**src/rtl/parking_pkg.sv**
```systemverilog
// Shared types and default constants for the parking gate controller.
package parking_pkg;

  typedef enum logic [1:0] {
    IDLE,
    OPEN,
    DENY
  } gate_state_t;

  localparam int DEF_CAPACITY    = 10;
  localparam int DEF_OPEN_CYCLES = 50;

endpackage

```
**src/rtl/occupancy_counter.sv**
```systemverilog
// Saturating up/down occupancy counter with full/empty decode
// and a sticky saturation error flag.
module occupancy_counter
  import parking_pkg::*;
#(
  parameter int CAPACITY = DEF_CAPACITY,
  parameter int CNT_W    = $clog2(CAPACITY + 1)
) (
  input  logic             clk,
  input  logic             rst,
  input  logic             up,
  input  logic             dn,
  output logic [CNT_W-1:0] count,
  output logic             full,
  output logic             empty,
  output logic             sat_err
);

  logic [CNT_W-1:0] cnt_q, cnt_d;
  logic             err_q, err_d;

  assign count   = cnt_q;
  assign full    = (cnt_q == CNT_W'(CAPACITY));
  assign empty   = (cnt_q == '0);
  assign sat_err = err_q;

  always_comb begin
    cnt_d = cnt_q;
    err_d = err_q;
    unique case (1'b1)
      (up && !dn): begin
        if (full) err_d = 1'b1;
        else      cnt_d = cnt_q + 1'b1;
      end
      (dn && !up): begin
        if (empty) err_d = 1'b1;
        else       cnt_d = cnt_q - 1'b1;
      end
      default: ;
    endcase
  end

  always_ff @(posedge clk or negedge rst) begin
    if (!rst) begin
      cnt_q <= '0;
      err_q <= 1'b0;
    end else begin
      cnt_q <= cnt_d;
      err_q <= err_d;
    end
  end

endmodule

```
**src/rtl/parking_gate_ctrl.sv**
```systemverilog
// Car-park occupancy and entry-barrier controller.
// Optional PARK_STATS_EN adds peak occupancy and entry totals.
module parking_gate_ctrl
  import parking_pkg::*;
#(
  parameter int CAPACITY    = DEF_CAPACITY,
  parameter int OPEN_CYCLES = DEF_OPEN_CYCLES,
  parameter int CNT_W       = $clog2(CAPACITY + 1),
  parameter int TMR_W       = $clog2(OPEN_CYCLES + 1)
) (
  input  logic             clk,
  input  logic             rst,
  input  logic             entry_req,
  input  logic             incr,
  input  logic             decr,
  output logic [CNT_W-1:0] count,
  output logic             full,
  output logic             empty,
  output logic             gate_open,
`ifdef PARK_STATS_EN
  output logic [CNT_W-1:0] peak_count,
  output logic [15:0]      entries_total,
`endif
  output logic             deny,
  output logic             err
);

  gate_state_t      state_q, state_d;
  logic [TMR_W-1:0] timer_q, timer_d;
  logic             gate_q, gate_d;
  logic             req_q;
  logic             req_rise;

  occupancy_counter #(
    .CAPACITY (CAPACITY),
    .CNT_W    (CNT_W)
  ) u_occ (
    .clk     (clk),
    .rst     (rst),
    .up      (incr),
    .dn      (decr),
    .count   (count),
    .full    (full),
    .empty   (empty),
    .sat_err (err)
  );

  // Sampled every cycle, so a rise seen while OPEN is consumed there.
  assign req_rise  = entry_req && !req_q;
  assign gate_open = gate_q;
  assign deny      = (state_q == DENY);

  always_comb begin
    state_d = state_q;
    timer_d = timer_q;
    gate_d  = gate_q;
    unique case (state_q)
      IDLE: begin
        if (req_rise) begin
          if (full) begin
            state_d = DENY;
          end else begin
            state_d = OPEN;
            gate_d  = 1'b1;
            timer_d = TMR_W'(OPEN_CYCLES);
          end
        end
      end
      OPEN: begin
        if (timer_q != '0) timer_d = timer_q - 1'b1;
        if (incr || timer_q == TMR_W'(1)) begin
          state_d = IDLE;
          gate_d  = 1'b0;
          timer_d = '0;
        end
      end
      DENY: state_d = IDLE;
      default: begin
        state_d = IDLE;
        gate_d  = 1'b0;
        timer_d = '0;
      end
    endcase
  end

  always_ff @(posedge clk or negedge rst) begin
    if (!rst) begin
      state_q <= IDLE;
      timer_q <= '0;
      gate_q  <= 1'b0;
      req_q   <= 1'b0;
    end else begin
      state_q <= state_d;
      timer_q <= timer_d;
      gate_q  <= gate_d;
      req_q   <= entry_req;
    end
  end

`ifdef PARK_STATS_EN
  logic [CNT_W-1:0] peak_q, peak_d;
  logic [15:0]      tot_q, tot_d;
  logic [CNT_W-1:0] cnt_inc;

  assign cnt_inc       = count + 1'b1;
  assign peak_count    = peak_q;
  assign entries_total = tot_q;

  always_comb begin
    peak_d = peak_q;
    tot_d  = tot_q;
    if (incr && (decr || !full)) tot_d = tot_q + 16'd1;
    if (incr && !decr && !full && cnt_inc > peak_q) peak_d = cnt_inc;
  end

  always_ff @(posedge clk or negedge rst) begin
    if (!rst) begin
      peak_q <= '0;
      tot_q  <= '0;
    end else begin
      peak_q <= peak_d;
      tot_q  <= tot_d;
    end
  end
`endif

endmodule

```
**config.mk**
```make
export PLATFORM = asap7
export DESIGN_NAME = parking_gate_ctrl
export DESIGN_NICKNAME = d
export VERILOG_FILES = /design/src/rtl/parking_pkg.sv /design/src/rtl/occupancy_counter.sv /design/src/rtl/parking_gate_ctrl.sv
export SDC_FILE = /design/constraint.sdc
export NUM_CORES = 1
export LEC_CHECK = 0
export BUFFER_PORTS_ARGS = -buffer_cell BUFx2_ASAP7_75t_R
export CAP_MARGIN = 20
export CORE_MARGIN = 2
export CORE_UTILIZATION = 40
export CORNER = BC
export CTS_BUF_LIST = BUFx4_ASAP7_75t_R BUFx8_ASAP7_75t_R
export CTS_CLUSTER_DIAMETER = 5
export CTS_CLUSTER_SIZE = 8
export DETAILED_ROUTE_END_ITERATION = 10
export REMOVE_ABC_BUFFERS = 1
export SLEW_MARGIN = 20
export SYNTH_ARGS = -nofsm -noshare
export SYNTH_HDL_FRONTEND = slang
export SYNTH_SLANG_ARGS = --single-unit
```
**constraint.sdc**
```tcl
# times in ps, capacitances in fF
create_clock -name clk -period 190 [get_ports clk]
set_input_delay 28.5 -clock clk [delete_from_list [all_inputs] [get_ports clk]]
set_output_delay 28.5 -clock clk [all_outputs]
set_load 3 [all_outputs]
```
# Word-level counts from Yosys, hierarchy flattened
# Cells that the tools add are included.
dict set report word_totals {
  out_inout_bits 9
  word_cells 57
  register_bits 15
  rom_bits 0
  in_bits 5
  latchBits 0
  memories 0
  mem_bits_rw 0
}
dict set report classes {
  order_cmp 0
  n_div 0
  multipliers 0
  n_bitwise 1
  n_eq_ne 12
  addsub 3
  shift 0
  reduce_logical 16
  mux 19
}
# operator n
set ops {}
lappend ops {{6-bit 2-to-1 mux} 4}
lappend ops {{6-bit case mux with 3 select lines} 1}
lappend ops {{2-bit != test, second input constant} 7}
lappend ops {{4-bit 2-to-1 mux} 2}
lappend ops {{4-bit case mux with 2 select lines} 1}
lappend ops {{4-bit AND reduction} 2}
lappend ops {{6-bit by 1-bit == test with 1-bit output, second input constant} 1}
lappend ops {{2-bit 2-to-1 mux} 3}
lappend ops {{3-bit AND reduction} 2}
lappend ops {{6-bit nonzero test} 1}
lappend ops {{6-bit by 1-bit subtractor with 6-bit output, second input constant} 1}
lappend ops {{1-bit 2-to-1 mux} 5}
lappend ops {{4-bit by 1-bit adder with 4-bit output, second input constant} 1}
lappend ops {{4-bit == test, second input constant} 1}
lappend ops {{4-bit zero test} 1}
lappend ops {{2-bit case mux with 2 select lines} 1}
lappend ops {{4-bit by 1-bit subtractor with 4-bit output, second input constant} 1}
lappend ops {{1-bit logical AND} 3}
lappend ops {{1-bit zero test} 3}
lappend ops {{3-bit != test, second input constant} 1}
lappend ops {{1-bit case mux with 3 select lines} 1}
lappend ops {{2-bit by 1-bit == test with 1-bit output, second input constant} 1}
lappend ops {{2-bit == test, second input constant} 1}
lappend ops {{2-bit zero test} 1}
lappend ops {{other kinds (5)} 5}

# Depth between registers and ports, before layout
dict set report depth {
  word_depth 4
  mapped_depth 7
  mapped_depth_nobuf 7
}

# By module
# Synthesis repeated with hierarchy kept, for this count alone.
dict set report hier_totals {
  hier_cells 105
  hier_area_um2 14.259
}
# mod seq_area_each_um2 area_each_um2 cells_each instances
set by_module_without_submodules {}
lappend by_module_without_submodules {parking_gate_ctrl 3.791 8.617 60 1}
lappend by_module_without_submodules {occupancy_counter 1.895 5.642 45 1}

# Least setup slack after synthesis
# No wires, ideal clock.
dict set report synth_timing {
  path_kind {reg2reg}
  startpoint {register u_occ.cnt_q[1], in the netlist u_occ.count[1]}
  endpoint {register timer_q[4]}
  t_required_ps 174.3
  setup_slack_ps 7.0
  setup_time_ps 15.7
  path_buffers 1
  stages_incl_launch_ff 7
  arrival_ps 167.3
  period_less_slack_ps 183.0
  path_cell_list {DFFASRHQNx1 > INVx4 > AND4x1 > BUFx6f > OAI21x1 > OA211x2 > OAI22x1}
}
dict set report synth_via {
  elab_chain_len 3
}
# item line_no
set synth_lines {}
lappend synth_lines {{start: declaration} occupancy_counter.sv:19} ;# logic [CNT_W-1:0] cnt_q, cnt_d;
lappend synth_lines {{start signal: assignment} occupancy_counter.sv:48} ;# cnt_q <= cnt_d;
lappend synth_lines {{4-bit == test} occupancy_counter.sv:23} ;# assign full = (cnt_q == CNT_W'(CAPACITY));
lappend synth_lines {{via full} parking_gate_ctrl.sv:17} ;# output logic full,
lappend synth_lines {{2-bit != test (no line)} -}
lappend synth_lines {{4-bit AND reduction (no line)} -}
lappend synth_lines {{end signal: assignment} parking_gate_ctrl.sv:94} ;# timer_q <= timer_d;
lappend synth_lines {{end: declaration} parking_gate_ctrl.sv:29} ;# logic [TMR_W-1:0] timer_q, timer_d;
# The timed path passes the listed nets, and every way through them passes these cells.
# A chain may end at the register's enable or synchronous reset.

# Final worst setup path
dict set report layout_timing {
  startpoint {register u_occ.cnt_q[3], in the netlist u_occ.count[3]}
  endpoint {output full}
}
dict set report layout_via {
  elab_chain_len 1
}
# item line_no
set layout_lines {}
lappend layout_lines {{4-bit == test} occupancy_counter.sv:23}
lappend layout_lines {{end: declaration} parking_gate_ctrl.sv:17}
# Every way passes these cells.

==> insert_results.sql <==
INSERT INTO impl_metrics (metric_group, metric, value, unit) VALUES
('worst_setup_path', 'timing.critical_path.arrival', '154', 'ps'),
('route', 'route.antenna.remaining_nets', '0', ''),
('floorplanning', 'die_area', '95.5', 'um^2'),
('worst_hold_path', 'timing.hold.worst_path_depth', '2', ''),
('cells_and_area', 'antennaDiodeCount', '0', ''),
('grt', 'global_route.usage.m2', '7.59', '%'),
('route', 'detail_route.first_pass.iterations', '2', ''),
('synth', 'synth_largest_area_cell', 'DFFASRHQNx1', ''),
('cells_and_area', 'multi_input_comb_area', '6.53', 'um^2'),
('route', 'drt-wirelength-per-cell', '1.46', 'um'),
('cells_and_area', 'final_layout_size_suffix_gt1_share', '38.7', '%'),
('floorplanning', 'placement_rows', '20', ''),
('worst_setup_path', 'worstSetupStartpointType', 'flip-flop', ''),
('timing', 'hold_violations', '0', ''),
('synth', 'netlist.area_leader.share', '42.7', '%'),
('route', 'route.detailed.drc', '0', ''),
('clock_tree', 'numCtsBuffers', '3', ''),
('worst_setup_path', 'critPathRequiredTime', '162', 'ps'),
('pwr', 'leakagePower', '9.02', 'nW'),
('timing', 'fmaxAchievable', '5480', 'MHz'),
('clock_tree', 'clock_tree_from_tritoncts', 'built', ''),
('grt', 'global_route.peak_usage_layer', 'M2', ''),
('worst_setup_path', 'timing.reg2reg.worst_path_depth', '5', ''),
('worst_hold_path', 'min-delay-path-class', 'in2reg', ''),
('synth', 'synth.top_cells.by_count', 'DFFASRHQNx1, INVx1, NAND2x1', ''),
('job', 'max_cap_violations', '0', ''),
('synth', 'netlist_instances', '95', ''),
('clock_tree', 'cts_htree_levels', '1', ''),
('placement', 'buffer_ports.inserted', '13', ''),
('timing', 'finalMaxSlewViolations', '0', ''),
('worst_setup_path', 'r2r_setup_slack', '10', 'ps'),
('synth', 'yosysSeqAreaShare', '42.7', '%'),
('timing', 'skew', '1.29', 'ps'),
('placement', 'finalWeightedCongestion', '0.503', ''),
('floorplanning', 'overall_die_width', '9.77', 'um'),
('timing', 'rsz_0062_raised_after_global_routing', 'no', ''),
('grt', 'first_pass_grt_wire_length', '442', 'um'),
('worst_setup_path', 'r2r-end', 'timer_q[1]', ''),
('synth', 'synth.avg_cell_area', '0.140', 'um^2'),
('worst_hold_path', 'worst_hold_startpoint', 'entry_req', ''),
('floorplanning', 'die_height', '9.77', 'um'),
('grt', 'grtUsageTotal', '3.49', '%'),
('worst_setup_path', 'critical_path.max_fanout', '3', ''),
('grt', 'first_global_vias', '955', ''),
('grt', 'grt_max_degree', '16', ''),
('timing', 'finalCritPeriodShare', '96.0', '%'),
('cells_and_area', 'area_delta_synth_final', '29.7', '%'),
('synth', 'synth_async_sr_flop_share', '100', '%'),
('clock_tree', 'clkSinkCount', '15', ''),
('route', 'finalWirelength', '259', 'um'),
('clock_tree', 'path_clk_slew', '14', 'ps'),
('placement', 'postPlaceCellArea', '16.4', 'um^2'),
('synth', 'ys_ff_latch', '15', ''),
('clock_tree', 'clk_path_buf_depth', '2', ''),
('timing', 'layout_min_cycle_time', '182', 'ps'),
('route', 'via_count', '999', ''),
('grt', 'globalRouteOverflowTotal', '0', ''),
('cells_and_area', 'storage_cell_area', '5.69', 'um^2'),
('worst_setup_path', 'crit_path_end_kind', 'primary output', ''),
('cells_and_area', 'final_net_count', '144', ''),
('placement', 'dp_hpwl', '202', 'um'),
('synth', 'cell_area_after_synthesis', '13.3', 'um^2'),
('worst_setup_path', 'timing.rr.start', 'state_q[1]', ''),
('timing', 'tightest_slew', '49.4', 'ps'),
('pwr', 'ir_drop', '13700', 'uV'),
('outcome', 'run_status', 'complete, no violations', ''),
('cells_and_area', 'final.fill_count', '200', ''),
('cells_and_area', 'postLayoutCoreUtil', '56.4', '%'),
('clock_tree', 'root_buffer', 'BUFx4', ''),
('timing', 'slew_headroom', '84.6', '%'),
('floorplanning', 'design.portCount', '14', '');
==> registers in the layout, summed over array words and instances (netlist names) <==
name           flops
u_occ.count        4
state_q            2
u_occ.sat_err      1
timer_q            6
req_q              1
gate_open          1
==> worst max-delay path by stage <==
| stage | cells past startpoint | slack [ps] | endpoint | from |
|---|---|---|---|---|
| finish | 4 | 8 | full | u_occ.count[3] |
| global placement | 5 | 15 | timer_q[1] | state_q[1] |
| floorplan | 5 | -4 | timer_q[4] | u_occ.count[1] |
| global route | 4 | 4 | full | u_occ.count[3] |
| CTS | 4 | 4 | full | u_occ.count[3] |
| detailed placement | 5 | 11 | timer_q[1] | state_q[1] |
==> cell families (layout without fill, tap and decap cells) <==
kind of cell,Yosys count,in the layout,share of synthesized area (%)
flops,15,15,42.7
fa+ha+maj,1,1,1.53
compound gates,21,21,18.3
other cells,1,15,0.328
simple gates,36,36,25.5
xor+xnor,3,3,3.72
buf+inv,18,46,7.99
==> layout by cell type, fill, tap and decap left out, drive strengths merged <==
| master | synthesis | layout |
|---|---|---|
| OA21 | 3 | 3 |
| AOI21 | 1 | 1 |
| OR5 | 1 | 1 |
| OR3 | 5 | 5 |
| AND3 | 3 | 3 |
| DFFASRHQN | 15 | 15 |
| TIEHI | 1 | 15 |
| OA211 | 5 | 5 |
| AND4 | 8 | 8 |
| AO21 | 3 | 3 |
| OAI21 | 5 | 5 |
| OA22 | 1 | 1 |
| INV | 16 | 16 |
| FA | 1 | 1 |
| BUF | 2 | 30 |
| NOR2 | 2 | 2 |
| OR2 | 3 | 3 |
| AND2 | 3 | 3 |
| OAI22 | 3 | 3 |
| NAND2 | 11 | 11 |
| XNOR2 | 3 | 3 |
==> metal layers <==
layer | wire length [um] | share of wire (%)
M2 | 102 | 39
M4 | 22 | 8.5
M6 | 0 | 0
M7 | 0 | 0
M5 | 7 | 2.7
M3 | 126 | 49
==> stage by stage <==
| stage | std cells | hold WS [ps] | setup WS [ps] |
|---|---|---|---|
| 2_1_floorplan | 107 | 11.6 | -3.85 |
| 4_1_cts | 176 | 3.47 | 4.20 |
| 3_5_place_dp | 167 | 32.1 | 11.4 |
| 6_report | 177 | 4.06 | 7.53 |
| 3_3_place_gp | 167 | 32.1 | 14.5 |
| 5_1_grt | 177 | 3.48 | 3.78 |
==> what timing repair did <==
| item | in CTS | in global routing |
|---|---|---|
| resized for setup | 0 | 0 |
| setup buffers | 3 | 1 |
| pin swaps | 1 | 0 |
| endpoints found under the setup margin | 1 | 1 |
| hold buffers | 2 | 0 |
| hold endpoints to repair | 16 | 0 |
| cloned | 0 | 0 |
==> critical path, stage by stage, from the launching register on <==
cell	delay, ps
DFFASRHQNx1	47
INVx2	11
AND4x1	26
BUFx3	15
BUFx2	17
==> final cells by class <==
type / count / area share (%)
clock buffers: 4 / 2.36
inverters: 16 / 4.47
repair buffers: 26 / 11.9
tie cells: 15 / 3.80
well taps: 40 / 6.75
flip-flops and latches: 15 / 32.9
multi-input cells: 61 / 37.8
==> where the power goes <==
group / switching [mW] / total, mW / internal (mW)
clock network: 0.0382 / 0.0884 / 0.0502
registers: 0.0359 / 0.193 / 0.157
logic: 0.169 / 0.328 / 0.159
total: 0.243 / 0.609 / 0.366
Note: power is estimated with default switching activity, not from simulation.
